### src/rtl/thermostat_keypad.sv
`timescale 1ns/1ps
// thermostat_keypad
// Push-button front end for the thermostat controller. The three raw buttons are
// synchronised and debounced. Up/Down become paced step commands with
// press-and-hold auto-repeat. Set becomes a stretched pulse that the slower
// set/regulation clock domain can catch.
//
// Ports
//   slowclock1  in   clock, rising edge
//   Reset       in   asynchronous, active-high reset
//   btn_up      in   raw Up button (asynchronous, active-high)
//   btn_down    in   raw Down button (asynchronous, active-high)
//   btn_set     in   raw Set button (asynchronous, active-high)
//   Up          out  step-up command
//   Down        out  step-down command
//   Set         out  setpoint-commit command, SET_HOLD ticks wide
//   repeating   out  high while auto-repeat is active
//   conflict    out  high while both directions are held
//
// Build option: THERMOSTAT_KEYPAD_ACCEL_EN compiles in the FAST phase. In FAST
// the step output is held high continuously after FAST_AFTER repeat pulses.
// Without the option, REPEAT keeps pulsing every REPEAT_PERIOD ticks.
//
// state       | meaning
// S_IDLE      | no direction active, waiting for a debounced press
// S_FIRST     | first step pulse is on the output
// S_WAIT_HOLD | counting the hold delay before auto-repeat
// S_REPEAT    | pulsing every REPEAT_PERIOD ticks
// S_FAST      | step output held high (accelerated build only)
// S_CONFLICT  | both directions held, outputs suppressed
module thermostat_keypad #(
   parameter int unsigned DEB_TICKS     = 2,
   parameter int unsigned HOLD_DELAY    = 5,
   parameter int unsigned REPEAT_PERIOD = 2,
   parameter int unsigned FAST_AFTER    = 4,
   parameter int unsigned SET_HOLD      = 8
) (
   input  logic slowclock1,
   input  logic Reset,
   input  logic btn_up,
   input  logic btn_down,
   input  logic btn_set,
   output logic Up,
   output logic Down,
   output logic Set,
   output logic repeating,
   output logic conflict
);

   localparam logic [3:0] DEB_LAST  = 4'(DEB_TICKS - 1);
   localparam logic [7:0] HOLD_LOAD = 8'(HOLD_DELAY - 1);
   localparam logic [7:0] REP_LOAD  = 8'(REPEAT_PERIOD - 1);
   localparam logic [7:0] SET_LOAD  = 8'(SET_HOLD);
`ifdef THERMOSTAT_KEYPAD_ACCEL_EN
   localparam logic [7:0] FAST_LAST = 8'(FAST_AFTER);
`endif

   typedef enum logic [2:0] {
      S_IDLE      = 3'd0,
      S_FIRST     = 3'd1,
      S_WAIT_HOLD = 3'd2,
      S_REPEAT    = 3'd3,
`ifdef THERMOSTAT_KEYPAD_ACCEL_EN
      S_FAST      = 3'd4,
`endif
      S_CONFLICT  = 3'd5
   } state_t;

   // bit 0 = up, bit 1 = down, bit 2 = set
   logic [2:0]      w_raw;
   logic [2:0]      r_sync1;
   logic [2:0]      r_sync2;
   logic [2:0]      r_deb;
   logic [2:0][3:0] r_deb_cnt;

   logic            r_set_prev;
   logic [7:0]      r_set_cnt;
   logic            w_set_rise;
   logic            w_set_block;

   state_t          r_state;
   logic            r_dir;      // 0 = up, 1 = down
   logic [7:0]      r_tick;
`ifdef THERMOSTAT_KEYPAD_ACCEL_EN
   logic [7:0]      r_rep;
`endif
   logic            r_up;
   logic            r_down;
   logic            r_repeating;
   logic            r_conflict;
   logic            w_du;
   logic            w_dd;
   logic            w_held;

   assign w_raw = {btn_set, btn_down, btn_up};

   always_ff @(posedge slowclock1 or posedge Reset) begin
      if (Reset) begin
         r_sync1   <= '0;
         r_sync2   <= '0;
         r_deb     <= '0;
         r_deb_cnt <= '0;
      end else begin
         r_sync1 <= w_raw;
         r_sync2 <= r_sync1;
         for (int i = 0; i < 3; i++) begin
            if (r_sync2[i] == r_deb[i]) begin
               r_deb_cnt[i] <= 4'd0;
            end else if (r_deb_cnt[i] == DEB_LAST) begin
               r_deb[i]     <= ~r_deb[i];
               r_deb_cnt[i] <= 4'd0;
            end else begin
               r_deb_cnt[i] <= r_deb_cnt[i] + 4'd1;
            end
         end
      end
   end

   assign w_set_rise  = r_deb[2] & ~r_set_prev;
   // The rise itself also blocks, so Set wins when it lands with an Up/Down press.
   assign w_set_block = w_set_rise | (r_set_cnt != 8'd0);
   assign Set         = (r_set_cnt != 8'd0);

   always_ff @(posedge slowclock1 or posedge Reset) begin
      if (Reset) begin
         r_set_prev <= 1'b0;
         r_set_cnt  <= 8'd0;
      end else begin
         r_set_prev <= r_deb[2];
         if (r_set_cnt != 8'd0) begin
            r_set_cnt <= r_set_cnt - 8'd1;
         end else if (w_set_rise) begin
            r_set_cnt <= SET_LOAD;
         end
      end
   end

   assign w_du   = r_deb[0];
   assign w_dd   = r_deb[1];
   assign w_held = r_dir ? w_dd : w_du;

   always_ff @(posedge slowclock1 or posedge Reset) begin
      if (Reset) begin
         r_state     <= S_IDLE;
         r_dir       <= 1'b0;
         r_tick      <= 8'd0;
`ifdef THERMOSTAT_KEYPAD_ACCEL_EN
         r_rep       <= 8'd0;
`endif
         r_up        <= 1'b0;
         r_down      <= 1'b0;
         r_repeating <= 1'b0;
         r_conflict  <= 1'b0;
      end else begin
         r_up        <= 1'b0;
         r_down      <= 1'b0;
         r_repeating <= 1'b0;
         r_conflict  <= 1'b0;
         if (w_set_block) begin
            r_state <= S_IDLE;
         end else begin
            case (r_state)
               S_IDLE: begin
                  if (w_du & w_dd) begin
                     r_state    <= S_CONFLICT;
                     r_conflict <= 1'b1;
                  end else if (w_du | w_dd) begin
                     r_state <= S_FIRST;
                     r_dir   <= ~w_du;
                     r_up    <= w_du;
                     r_down  <= ~w_du;
                     r_tick  <= HOLD_LOAD;
                  end
               end
               S_CONFLICT: begin
                  if (!w_du && !w_dd) begin
                     r_state <= S_IDLE;
                  end else begin
                     r_conflict <= 1'b1;
                  end
               end
               default: begin
                  if (w_du & w_dd) begin
                     r_state    <= S_CONFLICT;
                     r_conflict <= 1'b1;
                  end else if (!w_held) begin
                     r_state <= S_IDLE;
                  end else begin
                     case (r_state)
                        S_FIRST: begin
                           r_state <= S_WAIT_HOLD;
                           r_tick  <= r_tick - 8'd1;
                        end
                        S_WAIT_HOLD: begin
                           if (r_tick == 8'd0) begin
                              r_state     <= S_REPEAT;
                              r_up        <= ~r_dir;
                              r_down      <= r_dir;
                              r_repeating <= 1'b1;
                              r_tick      <= REP_LOAD;
`ifdef THERMOSTAT_KEYPAD_ACCEL_EN
                              r_rep       <= 8'd1;
`endif
                           end else begin
                              r_tick <= r_tick - 8'd1;
                           end
                        end
                        S_REPEAT: begin
                           r_repeating <= 1'b1;
                           if (r_tick == 8'd0) begin
                              r_up   <= ~r_dir;
                              r_down <= r_dir;
`ifdef THERMOSTAT_KEYPAD_ACCEL_EN
                              if (r_rep == FAST_LAST) begin
                                 r_state <= S_FAST;
                              end else begin
                                 r_tick <= REP_LOAD;
                                 if (r_rep != 8'hFF) r_rep <= r_rep + 8'd1;
                              end
`else
                              r_tick <= REP_LOAD;
`endif
                           end else begin
                              r_tick <= r_tick - 8'd1;
                           end
                        end
`ifdef THERMOSTAT_KEYPAD_ACCEL_EN
                        S_FAST: begin
                           r_up        <= ~r_dir;
                           r_down      <= r_dir;
                           r_repeating <= 1'b1;
                        end
`endif
                        default: r_state <= S_IDLE;
                     endcase
                  end
               end
            endcase
         end
      end
   end

   assign Up        = r_up;
   assign Down      = r_down;
   assign repeating = r_repeating;
   assign conflict  = r_conflict;

endmodule
### config.mk
export PLATFORM = asap7
export DESIGN_NAME = thermostat_keypad
export DESIGN_NICKNAME = d
export VERILOG_FILES = /design/src/rtl/thermostat_keypad.sv
export SDC_FILE = /design/constraint.sdc
export NUM_CORES = 1
export LEC_CHECK = 0
export BUFFER_PORTS_ARGS = -buffer_cell BUFx2_ASAP7_75t_R
export CAP_MARGIN = 10
export CORE_ASPECT_RATIO = 1.75
export CORE_MARGIN = 2
export CORE_UTILIZATION = 60
export CORNER = WC
export CTS_CLUSTER_SIZE = 12
export DETAILED_ROUTE_END_ITERATION = 6
export PLACE_DENSITY = 0.8
export SYNTH_ARGS = -nofsm -noshare
export SYNTH_HDL_FRONTEND = slang
export SYNTH_SLANG_ARGS = --single-unit
### constraint.sdc
# times in ps, capacitances in fF
create_clock -name slowclock1 -period 463 [get_ports slowclock1]
set_input_delay 23.15 -clock slowclock1 [delete_from_list [all_inputs] [get_ports slowclock1]]
set_output_delay 23.15 -clock slowclock1 [all_outputs]
set_load 1 [all_outputs]
# Word level (Yosys, flattened, before mapping)
# Index checks and enable logic that the tools add are counted.
[totals]
input_bits = 5
output_inout_bits = 5
regBits = 46
[classes]
n_addsub = 5
bitwise = 15
eq_ne = 15
mux = 51
reduce_logical = 17
[op_table]
columns = ["cell", "count"]
rows = [
  ["two-way mux 8 bit", 7],
  ["case mux 8 bit (2 select lines)", 2],
  ["two-way mux 1 bit", 24],
  ["two-way mux 4 bit", 6],
  ["two-way mux 3 bit", 7],
  ["subtractor 8 x 1 -> 8 bit (second input constant)", 2],
  ["adder 4 x 1 -> 4 bit (second input constant)", 3],
  ["equality test 4 x 1 -> 1 bit (second input constant)", 3],
  ["NOT 1 bit", 11],
  ["case mux 3 bit (3 select lines)", 1],
  ["logical NOT 8 bit", 1],
  ["AND reduction 4 bit", 2],
  ["nonzero test 8 bit", 1],
  ["!= test 7 bit (second input constant)", 1],
  ["equality test 3 x 2 -> 1 bit (second input constant)", 2],
  ["!= test 6 x 4 -> 1 bit (second input constant)", 1],
  ["case mux 1 bit (2 select lines)", 3],
  ["case mux 3 bit (2 select lines)", 1],
  ["AND reduction 2 bit", 3],
  ["AND reduction 6 bit", 1],
  ["!= test 4 bit (second input constant)", 1],
  ["nonzero test 2 bit", 2],
  ["OR reduction 2 bit", 2],
  ["equality test 1 bit", 3],
  ["10 further kinds", 13],
]

# Depth between registers and ports, before layout
# Gate-level depths: netlist (run 1).
[depth]
ltp_word = 7
mapped_depth = 7
ltp_nobuf = 5

# Worst setup path before layout (run 1)
# Ideal clock, no wire load.
[synth_timing]
path_kind = "register to register"
start = "reg r_tick[0]"
end = "reg r_state[0]"
arrival_ps = 427.8
t_required_ps = 452.4
setup_ps = 10.6
period_less_slack_ps = 438.4
slack_ps = 24.6
path_stages_with_launch = 8
cell_sequence = "DFFASRHQNx1 > AND4x1 > BUFx6f > NAND2x2 > OA211x2 > OR5x1 > OA211x2 > BUFx6f"
[synth_via]
elab_chain_len = 3
[synth_rtl]
columns = ["item", "line", "rtl"]
rows = [
  ["start, declared", "83", "logic [7:0] r_tick;"],
  ["start signal, assigned", "192", "r_tick <= r_tick - 8'd1;"],
  ["start signal, assigned", "205", "r_tick <= r_tick - 8'd1;"],
  ["start signal, assigned", "224", "r_tick <= r_tick - 8'd1;"],
  ["logical NOT 8 bit", "195", "if (r_tick == 8'd0) begin"],
  ["!= test 7 bit (no source line)", "-", ""],
  ["AND reduction 4 bit (no source line)", "-", ""],
  ["end signal, assigned", "187", "r_state <= S_IDLE;"],
  ["end signal, assigned", "191", "r_state <= S_WAIT_HOLD;"],
  ["end signal, assigned", "196", "r_state <= S_REPEAT;"],
  ["end, declared", "81", "state_t r_state;"],
]
# No other way between the ends.
# A chain may end at the register's enable or synchronous reset.

# Worst setup path after layout (run 1)
[layout_timing]
start = "reg r_set_cnt[6]"
end = "reg r_tick[4]"
[layout_via]
elab_chain_len = 4
[layout_rtl]
columns = ["item", "line", "rtl"]
rows = [
  ["start, declared", "77", "logic [7:0] r_set_cnt;"],
  ["start signal, assigned", "131", "r_set_cnt <= r_set_cnt - 8'd1;"],
  ["nonzero test 8 bit", "121", "assign w_set_block = w_set_rise | (r_set_cnt != 8'd0);"],
  ["OR 1 bit", "121", ""],
  ["NOT 1 bit (no source line)", "-", ""],
  ["AND reduction 6 bit (no source line)", "-", ""],
]
# No other way between the ends.

==> results of run 1 <==
-- cell usage after synthesis, types with 4 or more instances --
cell type / n / area, um^2
DFFASRHQNx1_ASAP7_75t_R: 46 / 17.4
INVx1_ASAP7_75t_R: 32 / 1.40
AND3x1_ASAP7_75t_R: 24 / 2.10
AND2x2_ASAP7_75t_R: 17 / 1.49
OA21x2_ASAP7_75t_R: 16 / 1.63
NAND2x1_ASAP7_75t_R: 14 / 1.22
AO21x1_ASAP7_75t_R: 10 / 0.875
OAI21x1_ASAP7_75t_R: 10 / 1.17
NOR2x1_ASAP7_75t_R: 8 / 0.700
OR3x1_ASAP7_75t_R: 8 / 0.700
XOR2x2_ASAP7_75t_R: 8 / 1.28
BUFx2_ASAP7_75t_R: 7 / 0.510
OA211x2_ASAP7_75t_R: 4 / 0.467
-- area by class of cell --
class,instances,share of cell area [%]
clock buffers,6,1.40
well taps,72,5.16
inverters,32,3.48
repair buffers,36,6.49
flip-flops and latches,46,42.9
clock inverters,2,0.466
tie cells,46,4.95
multi-input cells,140,35.2
-- critical path, delay by kind of cell, from the launching register on --
family             cells  cell delay, ps
AOI/OAI and AO/OA      2              75
DFF                    1             119
and+or+nand+nor        3             201
-- per-stage QoR --
step           util [%]  hold slack, ps  instance area (um^2)  setup slack, ps
2_1_floorplan         -            4.29                  36.4             24.6
3_3_place_gp       70.6            30.0                  38.9             56.1
3_5_place_dp       70.6            30.1                  38.9             49.6
4_1_cts            73.4            1.61                  40.4             38.3
5_1_grt            73.8            6.65                  40.7             26.5
6_report           73.8            7.79                  40.7             35.8
-- power by group --
group	internal [mW]	leakage (nW)	switching [mW]	total, mW
Sequential	0.0967	95.7	0.0213	0.118
Combinational	0.0770	289	0.0770	0.154
Clock	0.0180	12.1	0.0306	0.0486
-- state kept, by name (all words and copies together) (netlist names) --
register and cells:
r_deb_cnt 12, r_set_cnt 8, r_tick 8, r_deb 3, r_state 3, r_sync1 3
r_sync2 3, Down 1, Up 1, conflict 1, r_dir 1, r_set_prev 1
repeating 1
-- repair_timing --
item	in CTS	in global routing
hold endpoints to repair	23	3
endpoints found under the setup margin	0	0
hold buffers	11	3
-- kinds of logic after synthesis --
family | synth area share [%]
AND/OR/NAND/NOR | 22.4
flip-flops | 50.6
buffers and inverters | 7.74
other | 0.127
XOR/XNOR | 3.72
AO/OA/AOI/OAI | 15.4
-- final timing paths --
kind                            slack (ps)               endpoint                     start
worst min register to register          68   r_sync2[1]$_DFF_PP0_      r_sync1[1]$_DFF_PP0_
worst max register to register          36  r_tick[4]$_DFFE_PP0P_  r_set_cnt[6]$_DFFE_PP0P_
min in group slowclock1                 31   r_sync1[2]$_DFF_PP0_                   btn_set
worst min-delay path                     8   r_sync1[2]$_DFF_PP0_                     Reset
max in group asynchronous              311  r_tick[4]$_DFFE_PP0P_                     Reset
worst max-delay path                    36  r_tick[4]$_DFFE_PP0P_  r_set_cnt[6]$_DFFE_PP0P_
-- layer usage --
layer	track usage [%]	vias up
M1	-	873
M2	8.68	1266
M3	11.6	92
M4	1.33	11
M5	1.59	0
M6	0	0
M7	0	-
==> flow_summary.yaml, run 1 <==
synth:
  synthesis.instances: 232
  avgSynthCellArea_um2: 0.149
  netlist_area_um2: 34.5
  postSynth.topFlopCell: "DFFASRHQNx1_ASAP7_75t_R"
  yosys_register_bits: 46
  asyncSetResetFlopFracSynth_pct: 100
  synth_sequential_area_ratio_pct: 50.6
  netlist-cell-type-count: 29
  synth.yosys.warnings: 1
layout:
  multi_input_logic_area_um2: 14.3
  net_count_reported_at_finish: 312
  diodes: 0
  sequential_cell_area_um2: 17.4
  layout-area-overhead-vs-synth_pct: 18.0
  most-common-layout-cells: "46 x DFFASRHQNx1_ASAP7_75t_R, 46 x TIEHIx1_ASAP7_75t_R, 40 x BUFx2_ASAP7_75t_R, 31 x INVx1_ASAP7_75t_R, 24 x AND3x1_ASAP7_75t_R"
  fillers: 291
  post_layout_nonfiller_instances: 380
  layout-drive-gt1-share_pct: 32.1
floorplanning:
  initial_util_pct: 62.5
  fp.dieH_um: 14.0
  io_pins: 10
  dieArea_um2: 136
  floorplan.core_area_um2: 55.1
  floorplan.die.width_um: 9.73
  floorplan.rows: 36
setup_path:
  critPathRequiredTime_ps: 516
  critPathSlowestCell: "DFFASRHQNx1_ASAP7_75t_R"
  critical-path-max-stage-delay_ps: 119
  critical_path_sink_type: "flip-flop"
  timing.critical_path.fanout_max: 14
  critical_path_class: "flip-flop to flip-flop"
  worst-r2r-cell-count: 5
  critical_path_launch_point_type: "flip-flop"
  path_cells: "AND4x1 -> OA211x2 -> AND5x2 -> NAND2x1 -> OAI22x1"
  critical_path_arrival_ps: 481
sta:
  hold_viol_final: 0
  final.setup_skew_ps: 9.95
  maxSlewHeadroom_pct: 53.1
  final.setup.tns_ps: 0
  grt_setup_unrepaired: "no"
  layout_worst_path_cycle_share_pct: 92.3
  finalCriticalPeriod_ps: 427
  fmax_ghz: 2.34
  final-max-slew-violation-count: 0
  worst-slew-pin-transition_ps: 150
  finalSetupViolations: 0
detailed_routing:
  total_routed_wire_length_on_the_m2_layer_um: 170
  wirelength_um: 523
  m3_wirelength_um: 313
  drt-wirelength-per-cell_um: 1.38
  drt-vias-per-instance: 5.90
  dr.pass1.iters: 2
  ant_nets: 0
  uppermost_signal_routing_layer_after_detailed_routing: "M5"
  m4WireLength_um: 29
  detail_route.iter0.violations: 36
  num_vias: 2242
  post-route-drc-count: 0
cts:
  clkTransAtPathRegs_ps: 68
  tritoncts: "done"
  cts_setup_buffers: 0
  clock_path_buffers: 2
  clock_sinks: 46
  cts_repair_resize_count: 0
  h_tree_depth_reported_by_cts: 2
  cts_inserted_buffers: 5
  clk_root_buffer_cell: "BUFx2_ASAP7_75t_R"
  worstSkewPairLatency_ps: 85
placement:
  gp_routability_congestion: 0.507
  dp_hpwl_um: 399
  place.port_buffers: 9
  placedCellCount: 358
global_route:
  global_route.usage.total_pct: 4.85
  grt_pass1_vias: 2083
  grt_start_max_net_pins: 27
  grt_pass1_wl_um: 898
  grt_overflow: 0
job:
  cap_violations: 0
run_status:
  status: "completed"
pwr:
  leakage_nw: 397
  total_power_mw: 0.321
  power_density_nw_per_um2: 7900
  vdd_drop_max_v: 0.00530
min_path:
  holdCritPathClass: "input port to async pin"
Note: power is estimated with default switching activity, not from simulation.
==> run 2: changes to the inputs <==
--- a/config.mk
+++ b/config.mk
@@ -11,6 +11,7 @@
 export CORE_MARGIN = 2
 export CORE_UTILIZATION = 60
 export CORNER = WC
+export CTS_BUF_LIST = BUFx16f_ASAP7_75t_R
 export CTS_CLUSTER_SIZE = 12
 export DETAILED_ROUTE_END_ITERATION = 6
 export PLACE_DENSITY = 0.8
==> flow_summary.yaml, run 2 (synthesized netlist as in run 1, its figures left out) <==
detailed_routing:
  m3_wirelength_um: 321
  drt-vias-per-instance: 5.86
  ant_nets: 0
  post-route-drc-count: 0
  drt-wirelength-per-cell_um: 1.40
  m4WireLength_um: 35
  wirelength_um: 524
  total_routed_wire_length_on_the_m2_layer_um: 158
  num_vias: 2186
  dr.pass1.iters: 2
  detail_route.iter0.violations: 38
pwr:
  combinationalPowerShare_pct: 41.5
  vdd_drop_max_v: 0.00878
  sw_frac_of_total_pct: 36.3
  clock_power_share_pct: 26.2
  internal_power_mw: 0.235
  leakage_nw: 418
  switchingPower_mw: 0.134
  total_power_mw: 0.369
  seq_power_share_pct: 32.3
  power_density_nw_per_um2: 8960
setup_path:
  critPathRequiredTime_ps: 508
  critical_r2r_capture: "r_state[0]$_DFFE_PP0P_"
  critical_path_launch_point_type: "flip-flop"
  rrSetupSlack_ps: 47
  timing.critical_path.fanout_max: 8
  critical_path_arrival_ps: 462
  critical_path_class: "flip-flop to flip-flop"
  worst_r2r_startpoint: "r_state[1]$_DFFE_PP0P_"
  worst-r2r-cell-count: 5
  critical_path_sink_type: "flip-flop"
cts:
  h_tree_depth_reported_by_cts: 2
  clkTransAtPathRegs_ps: 16
  clk_root_buffer_cell: "BUFx16f_ASAP7_75t_R"
  cts_inserted_buffers: 5
  worstSkewPairLatency_ps: 56
  clock_sinks: 46
  tritoncts: "done"
  clock_path_buffers: 2
sta:
  grt_setup_unrepaired: "no"
  layout_worst_path_cycle_share_pct: 89.9
  maxSlewHeadroom_pct: 53.2
  finalCriticalPeriod_ps: 416
  finalSetupViolations: 0
  final.setup_skew_ps: 3.12
  final.setup.tns_ps: 0
  worst_hold_check_slack_ps: 21.0
  hold_viol_final: 0
  worst-slew-pin-transition_ps: 150
  final-max-slew-violation-count: 0
  fmax_ghz: 2.40
run_status:
  status: "completed"
layout:
  most-common-layout-cells: "46 x DFFASRHQNx1_ASAP7_75t_R, 46 x TIEHIx1_ASAP7_75t_R, 31 x INVx1_ASAP7_75t_R, 28 x BUFx2_ASAP7_75t_R, 24 x AND3x1_ASAP7_75t_R"
  post_layout_nonfiller_instances: 373
  layout-drive-gt1-share_pct: 30.6
  regMostFlops: "r_deb_cnt"
  post-route-cell-area_um2: 41.2
  biggestRegsByFlops: "r_deb_cnt x12, r_set_cnt x8, r_tick x8"
  layout-area-overhead-vs-synth_pct: 19.7
  fillers: 291
  net_count_reported_at_finish: 305
  largest_register_ffs: 12
  diodes: 0
floorplanning:
  dieArea_um2: 136
  floorplan.core_area_um2: 55.1
  floorplan.rows: 36
  io_pins: 10
  fp.dieH_um: 14.0
  initial_util_pct: 62.5
  floorplan.die.width_um: 9.73
global_route:
  global_route.usage.total_pct: 4.83
  grt_overflow: 0
  grt_pass1_vias: 2065
  grt_pass1_wl_um: 901
  grt_start_max_net_pins: 27
placement:
  place.port_buffers: 9
  gp_routability_congestion: 0.507
  postPlaceCellArea_um2: 38.9
  dp_hpwl_um: 399
  placedCellCount: 358
min_path:
  holdCritPathClass: "input port to flip-flop"
  worst_hold_path.endpoint: "r_sync1[1]$_DFF_PP0_"
  timing.hold.worst_path_depth: 3
  hold_path.startpoint: "btn_down"
job:
  cap_violations: 0
run 2: cell count changes in the layout (fill, tap and decap cells not counted), sizes merged:
cell	before	now
BUF	42	34
INV	34	35
run 2: how the worst max path moves through the flow:
stage          cells after the start  slack, ps                      from                     end
2_1_floorplan                      7         25     r_tick[0]$_DFFE_PP0P_  r_state[0]$_DFFE_PP0P_
3_3_place_gp                       5         56  r_set_cnt[6]$_DFFE_PP0P_   r_tick[1]$_DFFE_PP0P_
3_5_place_dp                       5         50  r_set_cnt[6]$_DFFE_PP0P_   r_tick[4]$_DFFE_PP0P_
4_1_cts                            5         49  r_set_cnt[6]$_DFFE_PP0P_   r_tick[4]$_DFFE_PP0P_
5_1_grt                            5         37  r_set_cnt[6]$_DFFE_PP0P_   r_tick[7]$_DFFE_PP0P_
6_report                           5         47    r_state[1]$_DFFE_PP0P_  r_state[0]$_DFFE_PP0P_
run 2: routing by layer:
metal  vias up  global-route usage [%]  share of wire [%]
M1         859                       -                  -
M2        1229                    8.57                 30
M3          87                    11.9                 61
M4          11                    1.27                6.7
M5           0                    1.32                1.7
M6           0                       0                  0
M7           -                       0                  0
run 2: worst max-delay path: stages (launching register included):
cell and delay (ps):
DFFASRHQNx1_ASAP7_75t_R 126, INVx1_ASAP7_75t_R 50, AND3x1_ASAP7_75t_R 35, OA211x2_ASAP7_75t_R 67, OR5x1_ASAP7_75t_R 71, OA211x2_ASAP7_75t_R 56
run 2: repair_timing:
item                                    in CTS  in global routing
endpoints found under the setup margin       0                  0
hold endpoints to repair                     4                  0
setup buffers                                0                  0
hold buffers                                 7                  0
resized for setup                            0                  0
run 2: power by group through the flow:
stage / sequential [mW] / combinational (mW) / clock, mW
4_1_cts: 0.120 / 0.154 / 0.0976
2_1_floorplan: 0.117 / 0.144 / 0
5_1_grt: 0.121 / 0.161 / 0.102
3_5_place_dp: 0.121 / 0.152 / 0
6_report: 0.119 / 0.153 / 0.0967
3_3_place_gp: 0.120 / 0.151 / 0
run 2: area by class of cell:
| class | instances | area (um^2) | share of cell area, % |
|---|---|---|---|
| tap | 72 | 2.10 | 5.09 |
| tie | 46 | 2.01 | 4.88 |
| inverter | 32 | 1.41 | 3.43 |
| clock buffer | 5 | 1.60 | 3.89 |
| timing repair buffer | 29 | 2.13 | 5.16 |
| clock inverter | 3 | 0.248 | 0.601 |
| sequential | 46 | 17.4 | 42.3 |
| multi-input combinational | 140 | 14.3 | 34.7 |
run 2: stage by stage:
stage	utilization, %	setup slack [ps]
floorplan	-	24.6
global placement	70.6	56.1
detailed placement	70.6	49.6
CTS	74.8	48.6
global route	74.8	37.4
finish	74.8	46.7
==> run 3: changes to the inputs <==
--- a/config.mk
+++ b/config.mk
@@ -5,6 +5,7 @@
 export SDC_FILE = /design/constraint.sdc
 export NUM_CORES = 1
 export LEC_CHECK = 0
+export ABC_AREA = 1
 export BUFFER_PORTS_ARGS = -buffer_cell BUFx2_ASAP7_75t_R
 export CAP_MARGIN = 10
 export CORE_ASPECT_RATIO = 1.75
@@ -14,7 +15,7 @@
 export CTS_BUF_LIST = BUFx16f_ASAP7_75t_R
 export CTS_CLUSTER_SIZE = 12
 export DETAILED_ROUTE_END_ITERATION = 6
-export PLACE_DENSITY = 0.8
+export PLACE_DENSITY_LB_ADDON = 0.05
 export SYNTH_ARGS = -nofsm -noshare
 export SYNTH_HDL_FRONTEND = slang
 export SYNTH_SLANG_ARGS = --single-unit
==> flow_summary.yaml, run 3 <==
run_status:
  status: "completed"
sta:
  worst_setup_slack_after_layout_ps: 45.1
  grt_setup_unrepaired: "no"
  finalCriticalPeriod_ps: 418
  layout_worst_path_cycle_share_pct: 90.3
  worst-slew-pin-transition_ps: 139
  maxSlewHeadroom_pct: 56.6
  finalSetupViolations: 0
  final.setup.tns_ps: 0
  final-max-slew-violation-count: 0
  fmax_ghz: 2.39
  final.setup_skew_ps: 3.79
  hold_viol_final: 0
setup_path:
  critical_path_class: "flip-flop to flip-flop"
  critical_path_arrival_ps: 440
  critical_path_launch_point_type: "flip-flop"
  critical_path_sink_type: "flip-flop"
  timing.critical_path.fanout_max: 6
  critPathRequiredTime_ps: 485
floorplanning:
  dieArea_um2: 142
  floorplan.core_area_um2: 58.3
  io_pins: 10
  fp.dieH_um: 14.3
  initial_util_pct: 62.6
  floorplan.rows: 37
  floorplan.die.width_um: 9.89
synth:
  postSynth.topFlopCell: "DFFASRHQNx1_ASAP7_75t_R"
  avgSynthCellArea_um2: 0.142
  netlist_area_um2: 36.5
  yosys.cell_count.top_type: "INVx1_ASAP7_75t_R"
  synth_sequential_area_ratio_pct: 47.8
  synth.yosys.warnings: 1
  synth-simple-area-share_pct: 22.8
  asyncSetResetFlopFracSynth_pct: 100
  synth_comb_area_leader: "simple AND/OR/NAND/NOR gates"
  post_synth_fa_ha_maj_area_fraction_pct: 0
  yosys.area_share.xor_xnor_pct: 4.40
  yosys_register_bits: 46
  post_synth_main_area_contributors: "DFFASRHQNx1_ASAP7_75t_R 48%, OAI21x1_ASAP7_75t_R 7.4%, INVx1_ASAP7_75t_R 5.9%"
  synth_compound_gate_area_share_pct: 17.3
  post-synth-top-area-fraction_pct: 47.8
  netlist-cell-type-count: 28
  yosys.area.top_type: "DFFASRHQNx1_ASAP7_75t_R"
  synthesis.instances: 257
  synth_common_cells: "49 x INVx1_ASAP7_75t_R, 46 x DFFASRHQNx1_ASAP7_75t_R, 23 x OAI21x1_ASAP7_75t_R"
placement:
  detailedPlace.worstSlack_ps: 46.6
  place.port_buffers: 9
  dp_hpwl_um: 431
  gp_routability_congestion: 0.545
  postPlaceCellArea_um2: 41.1
layout:
  finish.utilization_pct: 74.3
  largest_register_ffs: 12
  post-route-cell-area_um2: 43.3
  multi_input_logic_area_um2: 16.2
  diodes: 0
  commonest_non_fill_non_tap_cell_in_the_layout: "INVx1_ASAP7_75t_R"
  most-common-layout-cells: "49 x INVx1_ASAP7_75t_R, 46 x DFFASRHQNx1_ASAP7_75t_R, 46 x TIEHIx1_ASAP7_75t_R, 23 x OAI21x1_ASAP7_75t_R, 22 x NAND2x1_ASAP7_75t_R"
  layout-area-overhead-vs-synth_pct: 18.7
  regMostFlops: "r_deb_cnt"
  biggestRegsByFlops: "r_deb_cnt x12, r_set_cnt x8, r_tick x8"
  layout-drive-gt1-share_pct: 20.6
  net_count_reported_at_finish: 329
  fillers: 329
  sequential_cell_area_um2: 17.4
pwr:
  vdd_drop_max_v: 0.00684
  leakage_nw: 406
  power_density_nw_per_um2: 9700
  total_power_mw: 0.420
global_route:
  grt_pass1_wl_um: 929
  grt_overflow: 0
  grt_start_max_net_pins: 26
  m2_usage_pct: 9.04
  globalRoute.busiestLayer: "M3"
  gr_m4_demand_resource_pct: 1.48
  grt_pass1_vias: 2141
  use_m3_pct: 11.5
  global_route.usage.total_pct: 4.94
cts:
  clock_path_buffers: 2
  cts_setup_buffers: 0
  postCtsHoldBufs: 6
  tritoncts: "done"
  clkTransAtPathRegs_ps: 16
  cts_inserted_buffers: 5
  worstSkewPairLatency_ps: 57
  h_tree_depth_reported_by_cts: 2
  clock_sinks: 46
  clk_root_buffer_cell: "BUFx16f_ASAP7_75t_R"
  cts_repair_resize_count: 0
min_path:
  holdCritPathClass: "input port to async pin"
detailed_routing:
  ant_nets: 0
  detail_route.iter0.violations: 16
  drt-vias-per-instance: 5.53
  drt-wirelength-per-cell_um: 1.35
  num_vias: 2205
  wirelength_um: 537
  post-route-drc-count: 0
  dr.pass1.iters: 3
job:
  cap_violations: 0
==> run 3: final timing paths <==
| kind | start | to | slack [ps] | cells after the start |
|---|---|---|---|---|
| min | Reset | r_set_cnt[6]$_DFFE_PP0P_ | 0.5 | 2 |
| max reg2reg | r_tick[0]$_DFFE_PP0P_ | r_tick[7]$_DFFE_PP0P_ | 45 | 7 |
| max in group asynchronous | Reset | r_sync2[1]$_DFF_PP0_ | 332 | 3 |
| min in group slowclock1 | btn_set | r_sync1[2]$_DFF_PP0_ | 20 | 3 |
| max | r_tick[0]$_DFFE_PP0P_ | r_tick[7]$_DFFE_PP0P_ | 45 | 7 |
| min reg2reg | r_sync1[2]$_DFF_PP0_ | r_sync2[2]$_DFF_PP0_ | 69 | 1 |
==> run 3: cell type report <==
type | count | area share (%)
flip-flops and latches | 46 | 40.3
clock inverters | 3 | 0.370
well taps | 74 | 4.98
repair buffers | 19 | 3.23
inverters | 51 | 5.32
multi-input cells | 155 | 37.5
tie cells | 46 | 4.65
clock buffers | 5 | 3.70
==> run 3: per-layer routing <==
layer	up-vias	wire length (um)	part of all wire, %
M1	892	-	-
M2	1224	172	32
M3	81	315	59
M4	8	32	6.0
M5	0	16	3.0
M6	0	0	0
M7	-	0	0
==> run 3: logic make-up (layout without fill, tap and decap cells) <==
family                    after synthesis  after routing
and+or+nand+nor                        87             87
AOI/OAI and AO/OA                      58             58
buffers and inverters                  55             78
DFF                                    46             46
xor gates and xnor gates               10             10
other                                   1             46
==> run 3: through the flow <==
step / hold slack, ps / instances
floorplan: 4.29 / 302
global placement: 29.9 / 385
detailed placement: 30.1 / 385
CTS: 2.15 / 399
global route: 2.61 / 399
finish: 0.464 / 399
==> run 3: power by group <==
group          switching [mW]  total [mW]  leakage, nW  internal (mW)
clock network          0.0333      0.0926         37.1         0.0593
logic                   0.105       0.189          272         0.0837
registers              0.0286       0.138         96.2          0.109
==> run 3: critical path, stage by stage (launching register included) <==
cell and delay (ps):
DFFASRHQNx1_ASAP7_75t_R 112, NAND2x1_ASAP7_75t_R 49, NOR2x1_ASAP7_75t_R 52, AND2x2_ASAP7_75t_R 58, NAND2x1_ASAP7_75t_R 27, AND2x4_ASAP7_75t_R 45
OAI21x1_ASAP7_75t_R 21, OAI21x1_ASAP7_75t_R 18
